**config.mk**
```make
export PLATFORM = asap7
export DESIGN_NAME = mba_seq_mult
export DESIGN_NICKNAME = d
export VERILOG_FILES = /design/src/rtl/mba_pkg.sv /design/src/rtl/booth_pp_gen.sv /design/src/rtl/mba_seq_mult.sv
export SDC_FILE = /design/constraint.sdc
export NUM_CORES = 1
export LEC_CHECK = 0
export BUFFER_PORTS_ARGS = -buffer_cell BUFx2_ASAP7_75t_R
export CAP_MARGIN = 20
export CORE_MARGIN = 1.2
export CORE_UTILIZATION = 45
export CORNER = BC
export CTS_CLUSTER_SIZE = 12
export DETAILED_ROUTE_END_ITERATION = 10
export PLACE_DENSITY = 0.68
export SETUP_SLACK_MARGIN = 30.0
export SYNTH_ARGS = -nofsm -noshare
export SYNTH_HDL_FRONTEND = slang
export SYNTH_HIERARCHICAL = 1
export SYNTH_MINIMUM_KEEP_SIZE = 0
export SYNTH_SLANG_ARGS = --single-unit
```
**constraint.sdc**
```tcl
# times in ps, capacitances in fF
create_clock -name clock -period 540 [get_ports clock]
set_input_delay 27 -clock clock [delete_from_list [all_inputs] [get_ports clock]]
set_output_delay 27 -clock clock [all_outputs]
set_load 5 [all_outputs]
```
**src/rtl/mba_pkg.sv**
```systemverilog
// Shared types for the radix-4 Booth multiplier: digit/state enums and helpers.
package mba_pkg;

  typedef enum logic [2:0] {ZERO, POS1, POS2, NEG1, NEG2} booth_dig_e;

  typedef enum logic [1:0] {IDLE, CALC, DONE} state_e;

  // Radix-4 retires two multiplier bits per digit.
  function automatic int ndig(input int width);
    return (width + 1) / 2;
  endfunction

  function automatic booth_dig_e booth_decode(input logic [2:0] win);
    case (win)
      3'b001, 3'b010: return POS1;
      3'b011:         return POS2;
      3'b100:         return NEG2;
      3'b101, 3'b110: return NEG1;
      default:        return ZERO;
    endcase
  endfunction

endpackage

```
**src/rtl/booth_pp_gen.sv**
```systemverilog
// Combinational Booth partial product: 3-bit multiplier window selects 0/+-A/+-2A.
// Result is unshifted; the caller aligns it to the digit position.
module booth_pp_gen
  import mba_pkg::*;
#(
  parameter int W = 10
) (
  input  logic [2:0]   win,
  input  logic [W-1:0] a_ext,
  output logic [W-1:0] pp
);

  always_comb begin
    pp = '0;
    case (booth_decode(win))
      POS1:    pp = a_ext;
      POS2:    pp = a_ext << 1;
      NEG1:    pp = -a_ext;
      NEG2:    pp = -(a_ext << 1);
      default: pp = '0;
    endcase
  end

endmodule

```
**src/rtl/mba_seq_mult.sv**
```systemverilog
// Sequential radix-4 Booth multiplier, one digit per cycle; result NDIG+1 cycles after accept.
// No backpressure: operands arriving while busy are dropped and flagged on overrun.
module mba_seq_mult
  import mba_pkg::*;
#(
  parameter int MBA_SIZE_IN  = 5,
  parameter int MBA_SIZE_OUT = 10
) (
  input  logic                    clock,
  input  logic                    reset,
  input  logic [MBA_SIZE_IN-1:0]  MBA_A,
  input  logic [MBA_SIZE_IN-1:0]  MBA_B,
  input  logic                    MBA_val,
  output logic [MBA_SIZE_OUT-1:0] MBA_out,
  output logic                    MBA_out_val,
  output logic                    busy,
  output logic                    overrun
);

  localparam int NDIG = ndig(MBA_SIZE_IN);
  localparam int BW   = 2 * NDIG;
  localparam int IW   = (NDIG > 1) ? $clog2(NDIG) : 1;

  if (MBA_SIZE_OUT != 2 * MBA_SIZE_IN) begin : g_bad_width
    $error("mba_seq_mult: MBA_SIZE_OUT must equal 2*MBA_SIZE_IN");
  end
  if (MBA_SIZE_IN < 2) begin : g_bad_in
    $error("mba_seq_mult: MBA_SIZE_IN must be at least 2");
  end

  state_e                  state_q, state_d;
  logic [IW-1:0]           idx_q, idx_d;
  logic [MBA_SIZE_OUT-1:0] a_q, a_d;
  logic [BW:0]             b_q, b_d;
  logic [MBA_SIZE_OUT-1:0] acc_q, acc_d;
  logic [MBA_SIZE_OUT-1:0] out_q, out_d;
  logic                    out_val_q, out_val_d;
  logic                    busy_q, busy_d;
  logic                    overrun_q, overrun_d;

  logic [2:0]              win;
  logic [MBA_SIZE_OUT-1:0] pp;
  logic [MBA_SIZE_OUT-1:0] pp_sh;
  logic [MBA_SIZE_OUT-1:0] acc_sum;
  logic                    accept;

  // b_q carries the implicit b[-1]=0 in bit 0, so digit i's window starts at bit 2i.
  assign win     = 3'(b_q >> (2 * idx_q));
  assign pp_sh   = pp << (2 * idx_q);
  assign acc_sum = acc_q + pp_sh;
  assign accept  = MBA_val && (state_q != CALC);

  booth_pp_gen #(.W(MBA_SIZE_OUT)) u_pp_gen (
    .win   (win),
    .a_ext (a_q),
    .pp    (pp)
  );

  always_comb begin
    state_d   = state_q;
    idx_d     = idx_q;
    a_d       = a_q;
    b_d       = b_q;
    acc_d     = acc_q;
    out_d     = out_q;
    out_val_d = 1'b0;
    overrun_d = 1'b0;

    case (state_q)
      CALC: begin
        acc_d     = acc_sum;
        overrun_d = MBA_val;
        if (idx_q == IW'(NDIG - 1)) begin
          state_d   = DONE;
          out_d     = acc_sum;
          out_val_d = 1'b1;
        end else begin
          idx_d = idx_q + IW'(1);
        end
      end
      DONE:    state_d = IDLE;
      default: state_d = IDLE;
    endcase

    // A new operand pair may start in the same cycle the previous result is presented.
    if (accept) begin
      state_d = CALC;
      idx_d   = '0;
      acc_d   = '0;
      a_d     = MBA_SIZE_OUT'($signed(MBA_A));
      b_d     = {BW'($signed(MBA_B)), 1'b0};
    end

    busy_d = (state_d == CALC);
  end

  always_ff @(posedge clock) begin
    if (reset) begin
      state_q   <= IDLE;
      idx_q     <= '0;
      a_q       <= '0;
      b_q       <= '0;
      acc_q     <= '0;
      out_q     <= '0;
      out_val_q <= 1'b0;
      busy_q    <= 1'b0;
      overrun_q <= 1'b0;
    end else begin
      state_q   <= state_d;
      idx_q     <= idx_d;
      a_q       <= a_d;
      b_q       <= b_d;
      acc_q     <= acc_d;
      out_q     <= out_d;
      out_val_q <= out_val_d;
      busy_q    <= busy_d;
      overrun_q <= overrun_d;
    end
  end

  assign MBA_out     = out_q;
  assign MBA_out_val = out_val_q;
  assign busy        = busy_q;
  assign overrun     = overrun_q;

endmodule

```
* Word level (Yosys, flattened, before mapping)
Cells that the tools add are included.
** Word-level totals
- Bits in registers :: 37
- Word-level logic and storage cells :: 44
- Output and inout port bits :: 13
** Cells by class
- Equal/unequal tests :: 14
- Shift-type cells :: 2
- Muxes and demuxes :: 6
- Bitwise gates (word level) :: 2
- $add $sub $neg :: 4
- Reductions and logical operators :: 7
** Operators by type and width (count)
- case mux 10 bit (4 select lines) :: 1
- negator 10 bit :: 2
- == test 3 x 2 -> 1 bit (second input constant) :: 4
- == test 3 bit (second input constant) :: 4
- case mux 3 bit (4 select lines) :: 1
- adder 10 bit :: 1
- << shifter 10 x 3 -> 10 bit :: 1
- OR reduction 2 bit :: 4
- >> shifter 7 x 3 -> 3 bit :: 1
- == test 3 x 1 -> 1 bit (second input constant) :: 2
- 2-to-1 mux 2 bit :: 3
- == test 2 x 1 -> 1 bit (second input constant) :: 2
- AND reduction 2 bit :: 2
- adder 2 x 1 -> 2 bit (second input constant) :: 1
- == test 2 bit (second input constant) :: 1
- != test 2 x 1 -> 1 bit (second input constant) :: 1
- NOT 1 bit :: 2
- logical AND 1 bit :: 1
- 2-to-1 mux 1 bit :: 1

* Longest topological paths before layout
Gate-level depths: netlist of run 1.
- Depth after elaboration :: 8
- Gate-level depth with buffers :: 20
- Mapped depth without buffers :: 17

* By module
The synthesis of run 1 kept the hierarchy.
** Modules (own cells, without submodules)
- mba_seq_mult :: area each 35.794 um2, times used 1, cells an instance 299
- booth_pp_gen :: area each 9.885 um2, times used 1, cells an instance 97

* Least setup slack after synthesis of run 1
Ideal clock, no wire load.
- Path kind :: reg-to-reg
- Start point :: register idx_q[0]
- End point :: register acc_q[8]
- Data required time :: 524.9 ps
- Period minus slack after synthesis :: 450.8 ps
- Path buffers :: 4
- Cell stages (with the launch flop) :: 21
- Arrival :: 435.7 ps
- Path slack :: 89.2 ps
- Path through :: DFFHQNx1 -> BUFx6f -> BUFx6f -> BUFx2 -> NOR2x1 -> AO21x1 -> AO21x1 -> BUFx2 -> NAND2x1 -> OAI22x1 -> AO32x1 -> AND3x1 -> INVx1 -> FAx1 -> AND2x2 -> OA211x2 -> OR5x1 -> AO221x2 -> OAI21x1 -> XNOR2x1 -> OA21x2
** On the way
- Word-level cells in the longest chain between the ends :: 8
** Ends and longest elaborated chain
- from (decl) :: line mba_seq_mult.sv:32 : logic [IW-1:0] idx_q, idx_d;
- from (signal assigned) :: line mba_seq_mult.sv:110 : idx_q <= idx_d;
- >> shifter 7 x 3 -> 3 bit * :: line mba_seq_mult.sv:48 : assign win = 3'(b_q >> (2 * idx_q));
- named net win[1] :: line mba_seq_mult.sv:41 : logic [2:0] win;
- == test 3 bit, or another cell as far along :: line mba_pkg.sv:14 : case (win)
- OR reduction 2 bit :: line mba_pkg.sv:14
- case mux 3 bit (4 select lines) * :: line mba_pkg.sv:14
- == test 3 bit, or another cell as far along :: line booth_pp_gen.sv:15 : case (booth_decode(win))
- case mux 10 bit (4 select lines) * :: line booth_pp_gen.sv:15
- named net pp[1] :: line mba_seq_mult.sv:42 : logic [MBA_SIZE_OUT-1:0] pp;
- << shifter 10 x 3 -> 10 bit * :: line mba_seq_mult.sv:49 : assign pp_sh = pp << (2 * idx_q);
- adder 10 bit * :: line mba_seq_mult.sv:50 : assign acc_sum = acc_q + pp_sh;
- to (signal assigned) :: line mba_seq_mult.sv:103 : acc_q <= '0;
- to (signal assigned) :: line mba_seq_mult.sv:113 : acc_q <= acc_d;
- to (decl) :: line mba_seq_mult.sv:35 : logic [MBA_SIZE_OUT-1:0] acc_q, acc_d;
Mark *: on every way through the listed nets, which the timed path passes. The rest lies on a longest branch.
A chain may end at the register's enable or synchronous reset.

* Final worst setup path of run 1
Same ends and word-level chain as after synthesis.

==> results.py, run 1 <==
metrics = {
    "timing": {
        "post-route-period-util_pct": 86.7,
        "worst_pin_slew_ps": 135,
        "timing.final.setup_violations": 0,
        "fmax_mhz": 2140,
        "grt_setup_unrepaired": "false",
        "maxSlewHeadroom_pct": 57.9,
        "final_hold_viol_count": 0,
        "clock-skew-final_ps": 4.35,
        "number_of_pins_with_negative_max_slew_slack_in_the_final_report": 0,
        "tns_ps": 0,
        "setup_slack_ps": 71.7,
        "finalWorstPathRequiredPeriod_ps": 468,
    },
    "cells_and_area": {
        "filler_cell_count": 544,
        "drive_gt1_share_pct": 37.4,
        "fin_area_um2": 47.9,
        "final_common_cell": "INVx1_ASAP7_75t_R",
        "design.final.nets": 417,
        "most_frequent_cells_in_the_layout": "INVx1_ASAP7_75t_R (48), AO21x1_ASAP7_75t_R (40), DFFHQNx1_ASAP7_75t_R (36)",
        "number_of_inserted_diodes": 0,
        "post_route_core_utilization_pct": 49.3,
        "layout_overhead_on_the_synthesized_area_pct": 4.88,
    },
    "setup_path": {
        "timing.critical_path.depth": 16,
        "reg2reg_depth": 16,
        "r2r_slack_ps": 72,
        "critical-path-max-stage-delay_ps": 75,
        "rr_endpoint": "acc_q[8]",
        "cpLargestDelayFamily": "compound AO/OA/AOI/OAI gates",
        "cp_cell_sequence": "NOR2x1 > AO21x1 > AO21x1 > INVx1 > AND3x1 > NOR3x1 > AO32x1 > OA21x2 > AND2x2 > AO21x2 > OA21x2 > OR5x1 > AO221x2 > OAI21x1 > XNOR2x1 > OA21x2",
        "crit_path_frequent_cell": "OA21x2_ASAP7_75t_R",
        "critPathLaunchType": "register",
        "timing.critical_path.arrival_ps": 501,
        "critical_path.endpoint_type": "register",
        "timing.critical_path.slowest_stage_cell": "DFFHQNx1_ASAP7_75t_R",
        "criticalPathCategory": "register to register",
        "worst-path-max-fanout": 15,
        "critical_path.reg2reg.startpoint": "idx_q[0]",
        "cp_num_buf_inv": 1,
        "timing.critical_path.required_ps": 572,
    },
    "logic_synthesis": {
        "synth_warnings": 33,
        "synthesis.area_um2": 45.7,
        "postSynthNetCount": 410,
        "synth.avg_cell_area_um2": 0.115,
        "synth.distinct_cells": 43,
        "async_flop_share_pct": 0,
        "syn_inst": 396,
        "seq_area_frac_synth_pct": 23.0,
        "ys_seq_elements": 36,
        "postSynth.topFlopCell": "DFFHQNx1_ASAP7_75t_R",
    },
    "clock_tree": {
        "cts.root.buffer_cell": "BUFx2_ASAP7_75t_R",
        "tritoncts_clock_tree": "built",
        "cts_max_path_buffers": 2,
        "cts_inserted_buffers": 5,
        "worst_skew_pair.late_latency_ps": 40,
        "numClockSinks": 36,
        "htreeDepth": 2,
        "clock_input_transition_at_the_sequential_cells_of_the_worst_setup_and_hold_paths_ps": 29,
    },
    "min_path": {
        "holdPathStages": 2,
        "worst_min_delay_path_category": "input port to register",
        "min_delay_worst_endpoint": "b_q[1]",
        "worstHoldStart": "MBA_B[0]",
    },
    "routing": {
        "detail-route-antenna-nets": 0,
        "detail_route.vias_per_cell": 7.05,
        "detail_route.wl_per_cell_um": 1.73,
        "routed-via-count": 3357,
        "drc": 0,
        "postRouteWirelength_um": 823,
        "detail_route.iter0.violations": 100,
        "first_pass_iters": 4,
    },
    "floorplan": {
        "core-area_um2": 97.1,
        "initial_utilization_pct": 47.0,
        "die_area_um2": 156,
        "chipWidth_um": 12.5,
        "std_cell_rows": 36,
        "pin_count": 26,
        "die_h_um": 12.5,
    },
    "place": {
        "dp.final_hpwl_um": 628,
        "placement.setup.worst_slack_ps": 71.9,
        "detailed_place.area_um2": 47.3,
        "place.port_buffers": 25,
        "finalWeightedCongestion": 0.541,
    },
    "grt": {
        "largest_net_degree_at_the_start_of_global_routing": 32,
        "overall_global_routing_resource_usage_pct": 6.61,
        "vias_in_the_first_global_route": 3042,
        "grt_first_pass_wirelength_um": 1380,
        "grt_overflow": 0,
    },
    "power_and_ir_drop": {
        "leakage_nw": 32.7,
        "peakVddDrop_mv": 1.69,
        "power_density_nw_per_um2": 5810,
    },
    "job": {
        "drv.max_cap_violation_count": 0,
    },
    "outcome": {
        "status": "finished clean",
    },
}
## Yosys cell counts, types with 2 or more instances
library cell / number / share of area [%]
XNOR2x2_ASAP7_75t_R: 8 / 2.8
OR3x1_ASAP7_75t_R: 17 / 3.3
AO21x1_ASAP7_75t_R: 40 / 7.7
AOI21x1_ASAP7_75t_R: 3 / 0.77
NAND2x1_ASAP7_75t_R: 24 / 4.6
AO21x2_ASAP7_75t_R: 2 / 0.45
DFFHQNx1_ASAP7_75t_R: 36 / 23
AO22x1_ASAP7_75t_R: 4 / 1.1
INVx1_ASAP7_75t_R: 48 / 4.6
AND2x2_ASAP7_75t_R: 31 / 5.9
NOR2x1_ASAP7_75t_R: 12 / 2.3
OAI21x1_ASAP7_75t_R: 9 / 2.3
AO32x1_ASAP7_75t_R: 4 / 1.0
BUFx3_ASAP7_75t_R: 3 / 0.57
XOR2x2_ASAP7_75t_R: 7 / 2.5
BUFx6f_ASAP7_75t_R: 3 / 0.96
XNOR2x1_ASAP7_75t_R: 3 / 1.1
AO211x2_ASAP7_75t_R: 3 / 1.5
AO31x2_ASAP7_75t_R: 2 / 1.0
OR5x1_ASAP7_75t_R: 2 / 0.51
OA21x2_ASAP7_75t_R: 17 / 3.8
AO221x1_ASAP7_75t_R: 6 / 1.9
OR2x2_ASAP7_75t_R: 3 / 0.57
OR4x1_ASAP7_75t_R: 4 / 0.89
OA211x2_ASAP7_75t_R: 29 / 7.4
AND3x1_ASAP7_75t_R: 26 / 5.0
OR3x2_ASAP7_75t_R: 2 / 0.45
NAND3x1_ASAP7_75t_R: 2 / 0.70
NOR3x1_ASAP7_75t_R: 3 / 1.1
MAJx2_ASAP7_75t_R: 5 / 1.4
BUFx2_ASAP7_75t_R: 21 / 3.4
AND4x1_ASAP7_75t_R: 6 / 1.3
## sequential cells by signal, summed over array words and instances (netlist names)
name and cells:
idx_q 2, state_q 2, a_q 5, acc_q 10
MBA_out_val 1, MBA_out 10, b_q 5, overrun 1
## routing by layer
metal	wire length, um	track usage, %	vias to the layer above
M4	52	1.80	15
M6	0	0	0
M7	0	0	-
M3	424	14.3	126
M2	336	14.6	1828
M1	-	-	1388
M5	10	1.10	0
## cell type report
class,instances,area (um^2),area share (%)
Sequential cell,36,10.5,21.9
Multi-Input combinational cell,282,30.4,63.4
Timing Repair Buffer,29,2.16,4.50
Tap cell,72,2.10,4.38
Inverter,49,2.22,4.63
Clock buffer,5,0.365,0.761
Clock inverter,3,0.219,0.456
## cell families after synthesis
| family | after synthesis | synth area share (%) |
|---|---|---|
| flip-flops | 36 | 23.0 |
| XOR/XNOR | 18 | 6.42 |
| AND/OR/NAND/NOR | 134 | 27.2 |
| buffers and inverters | 78 | 10.6 |
| adder cells (fa/ha/maj) | 6 | 1.88 |
| AO/OA/AOI/OAI | 124 | 31.0 |
## what timing repair did
action                                 CTS  global route
endpoints found under the hold margin    1             0
setup buffers                            0             0
hold buffers                             1             0
gates resized for setup                  0             0
## metrics by stage
step | power [W] | instances | hold slack (ps)
5_1_grt | 0.000287 | 476 | 1.78
2_1_floorplan | 0.000222 | 396 | 22.5
3_5_place_dp | 0.000228 | 467 | 43.7
3_3_place_gp | 0.000228 | 467 | 43.3
4_1_cts | 0.000279 | 476 | 3.63
6_report | 0.000278 | 476 | 3.91
## worst max path at each step
stage,slack (ps),end,from
finish,72,acc_q[8],idx_q[0]
global route,52,acc_q[8],idx_q[0]
CTS,73,MBA_out[8],idx_q[0]
detailed placement,72,MBA_out[8],idx_q[0]
global placement,77,acc_q[8],idx_q[0]
floorplan,89,acc_q[8],idx_q[0]
## where the power goes
group | total (W) | internal [W] | switching [W]
clock network | 0.0000536 | 0.0000157 | 0.0000379
logic | 0.000115 | 0.0000550 | 0.0000597
registers | 0.000110 | 0.000106 | 0.00000372
total | 0.000278 | 0.000177 | 0.000101
Power figures use the tool's default switching activity.
==> inputs of run 2 (changes only) <==
--- a/config.mk
+++ b/config.mk
@@ -7,6 +7,7 @@
 export LEC_CHECK = 0
 export BUFFER_PORTS_ARGS = -buffer_cell BUFx2_ASAP7_75t_R
 export CAP_MARGIN = 20
+export CORE_ASPECT_RATIO = 1.25
 export CORE_MARGIN = 1.2
 export CORE_UTILIZATION = 45
 export CORNER = BC
==> constraint.sdc (replaced) <==
# times in ps, capacitances in fF
create_clock -name clock -period 507 [get_ports clock]
set_input_delay 25.35 -clock clock [delete_from_list [all_inputs] [get_ports clock]]
set_output_delay 25.35 -clock clock [all_outputs]
set_load 5 [all_outputs]
==> run 2 against run 1 <==
  * Register-to-register slack worse by 8 ps
  * Sequential power is 6% higher
  * Highest routed layer unchanged
  * Count of clock-buffer cells in the layout up 3
  * Critical endpoint unchanged
  * Clock power up 130%
  * Utilization increased by 0.56 points
  * Cell count is 3.2% higher
  * Die area grew 0.19%
  * Clock skew shrank 1.5 ps
  * Total power up 31%
  * Setup slack got worse by 7.6 ps
==> results.py, run 2 (synthesis gave the netlist of run 1 again) <==
metrics = {
    "timing": {
        "grt_setup_unrepaired": "false",
        "worst_pin_slew_ps": 141,
        "fmax_mhz": 2260,
        "tns_ps": 0,
        "maxSlewHeadroom_pct": 56.0,
        "number_of_pins_with_negative_max_slew_slack_in_the_final_report": 0,
        "timing.final.setup_violations": 0,
        "clock-skew-final_ps": 2.85,
        "finalWorstPathRequiredPeriod_ps": 443,
        "post-route-period-util_pct": 87.4,
        "final_hold_viol_count": 0,
    },
    "clock_tree": {
        "cts_inserted_buffers": 5,
        "numClockSinks": 36,
        "clock_input_transition_at_the_sequential_cells_of_the_worst_setup_and_hold_paths_ps": 19,
        "cts_max_path_buffers": 2,
        "htreeDepth": 2,
        "cts.root.buffer_cell": "BUFx4_ASAP7_75t_R",
        "worst_skew_pair.late_latency_ps": 43,
        "tritoncts_clock_tree": "built",
    },
    "cells_and_area": {
        "layout_overhead_on_the_synthesized_area_pct": 8.39,
        "most_frequent_cells_in_the_layout": "INVx1_ASAP7_75t_R (48), AO21x1_ASAP7_75t_R (40), DFFHQNx1_ASAP7_75t_R (36)",
        "final_common_cell": "INVx1_ASAP7_75t_R",
        "design.final.nets": 422,
        "drive_gt1_share_pct": 38.1,
        "stdcell_count": 491,
        "number_of_inserted_diodes": 0,
    },
    "power_and_ir_drop": {
        "peakVddDrop_mv": 2.93,
        "power_w": 0.000363,
        "leakage_nw": 34.0,
        "power_density_nw_per_um2": 7340,
    },
    "place": {
        "finalWeightedCongestion": 0.576,
        "dp_cells": 479,
        "place.port_buffers": 25,
        "dp.final_hpwl_um": 644,
    },
    "setup_path": {
        "critical-path-max-stage-delay_ps": 71,
        "timing.critical_path.arrival_ps": 478,
        "criticalPathCategory": "register to register",
        "timing.critical_path.required_ps": 542,
        "cp_cell_sequence": "INVx6 > AND3x1 > AO21x1 > INVx1 > OAI22x1 > AO32x1 > AND3x1 > INVx1 > FAx1 > AND2x2 > OA211x2 > OR5x1 > AO221x2 > OAI21x1 > XNOR2x1 > OA21x2",
        "worst-path-max-fanout": 13,
        "cp_num_buf_inv": 3,
        "critical_path.endpoint_type": "register",
        "critPathLaunchType": "register",
        "cpLargestDelayFamily": "compound AO/OA/AOI/OAI gates",
        "timing.critical_path.slowest_stage_cell": "DFFHQNx1_ASAP7_75t_R",
    },
    "routing": {
        "postRouteWirelength_um": 846,
        "drc": 0,
        "detail_route.wl_per_cell_um": 1.72,
        "routed-via-count": 3375,
        "first_pass_iters": 4,
        "detail-route-antenna-nets": 0,
        "detail_route.iter0.violations": 106,
        "detail_route.vias_per_cell": 6.87,
    },
    "grt": {
        "grt_first_pass_wirelength_um": 1400,
        "vias_in_the_first_global_route": 3132,
        "grt_overflow": 0,
        "overall_global_routing_resource_usage_pct": 6.56,
        "largest_net_degree_at_the_start_of_global_routing": 32,
    },
    "job": {
        "drv.max_cap_violation_count": 0,
    },
    "floorplan": {
        "core-area_um2": 99.2,
        "die_area_um2": 156,
        "die_h_um": 13.7,
        "chipWidth_um": 11.4,
        "std_cell_rows": 41,
        "initial_utilization_pct": 46.0,
        "pin_count": 26,
    },
    "min_path": {
        "worst_min_delay_path_category": "input port to register",
    },
    "outcome": {
        "status": "finished clean",
    },
}
run 2: per-layer routing:
metal | track usage (%) | wire length, um
M2 | 13.2 | 313
M3 | 15.4 | 470
M4 | 1.45 | 46
M5 | 1.47 | 15
M6 | 0 | 0
M7 | 0 | 0
run 2: path summary, 6_finish.rpt:
kind	startpoint	to	slack [ps]	cells after the start
worst max-delay path	idx_q[0]	acc_q[8]	64	16
worst min-delay path	MBA_B[3]	b_q[4]	0.9	2
worst max register to register	idx_q[0]	acc_q[8]	64	16
worst min register to register	MBA_out[0]	MBA_out[0]	52	2
run 2: layout make-up:
cell class | count | area (um^2)
fillers | 542 | 49.7
repair buffers | 34 | 2.55
clock buffers | 8 | 1.50
well taps | 82 | 2.39
multi-input cells | 282 | 30.4
inverters | 49 | 2.22
flip-flops and latches | 36 | 10.5
run 2: what timing repair did:
action / CTS / global route
setup buffers: 0 / 0
endpoints found under the hold margin: 1 / 3
hold buffers: 1 / 3
gates resized for setup: 0 / 0
run 2: stage by stage:
step	instance area [um^2]	utilization (%)	hold WS, ps	setup WS [ps]
after floorplan	45.7	-	20.9	56.2
after global placement	47.7	48.1	41.5	70.5
after detailed placement	47.7	48.1	41.5	65.6
after CTS	49.3	49.7	1.12	66.3
after global routing	49.5	49.9	0.351	52.1
final	49.5	49.9	0.891	64.1
run 2: where the power goes:
| part | total (W) | leakage, nW | internal, W | switching [W] |
|---|---|---|---|---|
| Sequential | 0.000117 | 5.88 | 0.000113 | 0.00000389 |
| Clock | 0.000122 | 1.38 | 0.0000807 | 0.0000414 |
| Combinational | 0.000124 | 26.7 | 0.0000596 | 0.0000645 |
| Total | 0.000363 | 34.0 | 0.000253 | 0.000110 |
==> inputs of run 3 (changes only) <==
==> constraint.sdc (replaced) <==
# times in ps, capacitances in fF
create_clock -name clock -period 457 [get_ports clock]
set_input_delay 22.85 -clock clock [delete_from_list [all_inputs] [get_ports clock]]
set_output_delay 22.85 -clock clock [all_outputs]
set_load 5 [all_outputs]
==> run 3 against run 2 <==
  * Via count up 1.3%
  * Register-to-register slack worse by 19 ps
  * Sequential share of layout area about the same
  * First-iteration DRC count down 20%
  * Clock power down 37%
  * Clock skew down 0.14 ps
  * Sequential cell count unchanged
  * Cell area up 0.21%
  * Largest cell class unchanged
==> results.py, run 3 (synthesis gave the netlist of run 1 again) <==
metrics = {
    "clock_tree": {
        "numClockSinks": 36,
        "cts.root.buffer_cell": "BUFx4_ASAP7_75t_R",
        "cts_inserted_buffers": 5,
        "tritoncts_clock_tree": "built",
        "htreeDepth": 2,
        "cts_max_path_buffers": 2,
        "worst_skew_pair.late_latency_ps": 42,
        "clock_input_transition_at_the_sequential_cells_of_the_worst_setup_and_hold_paths_ps": 17,
    },
    "setup_path": {
        "criticalPathCategory": "register to register",
        "critical_path.endpoint_type": "register",
        "worst-path-max-fanout": 12,
        "timing.critical_path.slowest_stage_cell": "DFFHQNx2_ASAP7_75t_R",
        "timing.critical_path.arrival_ps": 446,
        "timing.critical_path.required_ps": 490,
        "cpLargestDelayFamily": "compound AO/OA/AOI/OAI gates",
        "cp_num_buf_inv": 4,
        "cp_cell_sequence": "BUFx6f > INVx6 > AND3x1 > AO21x2 > INVx1 > OAI22x1 > AO32x1 > AND3x1 > INVx1 > FAx1 > AND2x2 > OA211x2 > OR5x1 > AO221x2 > OAI21x1 > XNOR2x1 > OA21x2",
        "critical-path-max-stage-delay_ps": 57,
        "critPathLaunchType": "register",
    },
    "floorplan": {
        "core-area_um2": 99.2,
        "std_cell_rows": 41,
        "pin_count": 26,
        "die_area_um2": 156,
        "die_h_um": 13.7,
        "chipWidth_um": 11.4,
        "initial_utilization_pct": 46.0,
    },
    "min_path": {
        "worst_min_delay_path_category": "input port to register",
    },
    "routing": {
        "postRouteWirelength_um": 854,
        "drc": 0,
        "first_pass_iters": 4,
        "detail-route-antenna-nets": 0,
        "detail_route.iter0.violations": 85,
        "routed-via-count": 3418,
        "detail_route.vias_per_cell": 6.85,
        "detail_route.wl_per_cell_um": 1.71,
    },
    "timing": {
        "setup_slack_ps": 44.7,
        "hold_ws_ps": 0.949,
        "timing.final.setup_violations": 0,
        "worst_pin_slew_ps": 137,
        "final_hold_viol_count": 0,
        "number_of_pins_with_negative_max_slew_slack_in_the_final_report": 0,
        "post-route-period-util_pct": 90.2,
        "fmax_mhz": 2430,
        "maxSlewHeadroom_pct": 57.1,
        "finalWorstPathRequiredPeriod_ps": 412,
        "tns_ps": 0,
        "clock-skew-final_ps": 2.71,
        "grt_setup_unrepaired": "false",
    },
    "grt": {
        "largest_net_degree_at_the_start_of_global_routing": 32,
        "grt_first_pass_wirelength_um": 1390,
        "grt_overflow": 0,
        "overall_global_routing_resource_usage_pct": 6.59,
        "vias_in_the_first_global_route": 3066,
    },
    "power_and_ir_drop": {
        "share_of_power_burned_in_combinational_logic_pct": 40.4,
        "power_w": 0.000347,
        "power.internal_w": 0.000230,
        "switching_share_pct": 33.6,
        "seqPwrFrac_pct": 37.5,
        "power_density_nw_per_um2": 7000,
        "peakVddDrop_mv": 1.81,
        "leakage_nw": 34.0,
        "total_switching_power_w": 0.000117,
        "power_frac_clock_pct": 22.1,
    },
    "cells_and_area": {
        "design.final.nets": 431,
        "layout_overhead_on_the_synthesized_area_pct": 8.62,
        "filler_cell_count": 563,
        "multi_input_comb_area_um2": 30.4,
        "drive_gt1_share_pct": 40.3,
        "fin_area_um2": 49.6,
        "number_of_inserted_diodes": 0,
        "final_common_cell": "INVx1_ASAP7_75t_R",
        "ff_latch_area_um2": 10.5,
        "most_frequent_cells_in_the_layout": "INVx1_ASAP7_75t_R (48), AO21x1_ASAP7_75t_R (38), DFFHQNx1_ASAP7_75t_R (35), BUFx2_ASAP7_75t_R (35), AND2x2_ASAP7_75t_R (31)",
    },
    "place": {
        "placement.setup.worst_slack_ps": 34.4,
        "place.port_buffers": 25,
        "detailed_place.area_um2": 48.0,
        "finalWeightedCongestion": 0.584,
        "dp.final_hpwl_um": 655,
    },
    "outcome": {
        "status": "finished clean",
    },
    "job": {
        "drv.max_cap_violation_count": 0,
    },
}
-- run 3: changes by cell type in the layout (fill, tap and decap cells not counted), moves of 2 or more --
cell	delta
BUFx2_ASAP7_75t_R	+6
AO21x1_ASAP7_75t_R	-2
AO21x2_ASAP7_75t_R	+2
BUFx24_ASAP7_75t_R	-2
BUFx3_ASAP7_75t_R	+2
-- run 3: final cells by class --
type,count,share of cell area (%)
clock buffer,7,1.50
timing repair buffer,43,6.67
tap,82,4.82
multi-input combinational,282,61.4
inverter,49,4.47
sequential,36,21.2
-- run 3: path summary, 6_finish.rpt --
check | startpoint | slack (ps) | cells past startpoint | end
setup / recovery | idx_q[0] | 45 | 17 | acc_q[8]
hold / removal | MBA_B[2] | 0.9 | 2 | b_q[3]
setup reg to reg | idx_q[0] | 45 | 17 | acc_q[8]
hold reg to reg | MBA_out[1] | 52 | 2 | MBA_out[1]
-- run 3: power by group through the flow --
stage,combinational [W],sequential (W),clock [W]
detailed placement,0.000137,0.000134,0
floorplan,0.000131,0.000133,0
global placement,0.000136,0.000134,0
global route,0.000146,0.000130,0.0000812
finish,0.000140,0.000130,0.0000768
CTS,0.000137,0.000130,0.0000776
-- run 3: per-stage QoR --
stage                     instances  util, %
after floorplan                 396        -
after global placement          481     48.4
after detailed placement        481     48.4
after CTS                       489     49.2
after global routing            499     50.0
final                           499     50.0
-- run 3: worst reg2reg max path, delay by kind of cell, from the launching register on --
kind            cells  stage delay, ps
simple gates        4              91
buf+inv             4              60
compound gates      7             150
fa+ha+maj           1              29
flops               1              57
xor+xnor            1              19
-- run 3: per-layer routing --
metal / part of all wire, % / routed length (um) / vias to the layer above / track usage [%]
M4: 4.7 / 40 / 15 / 1.43
M6: 0 / 0 / 0 / 0
M1: - / - / 1416 / -
M2: 37 / 318 / 1853 / 13.0
M3: 56 / 477 / 134 / 15.8
M7: 0 / 0 / - / 0
M5: 2.1 / 18 / 0 / 1.34
-- run 3: what timing repair did --
action / 4_1_cts / 5_1_grt
setup buffers: 0 / 1
hold buffers: 1 / 9
setup endpoints to repair: 0 / 5
resized for setup: 0 / 1
endpoints found under the hold margin: 1 / 9
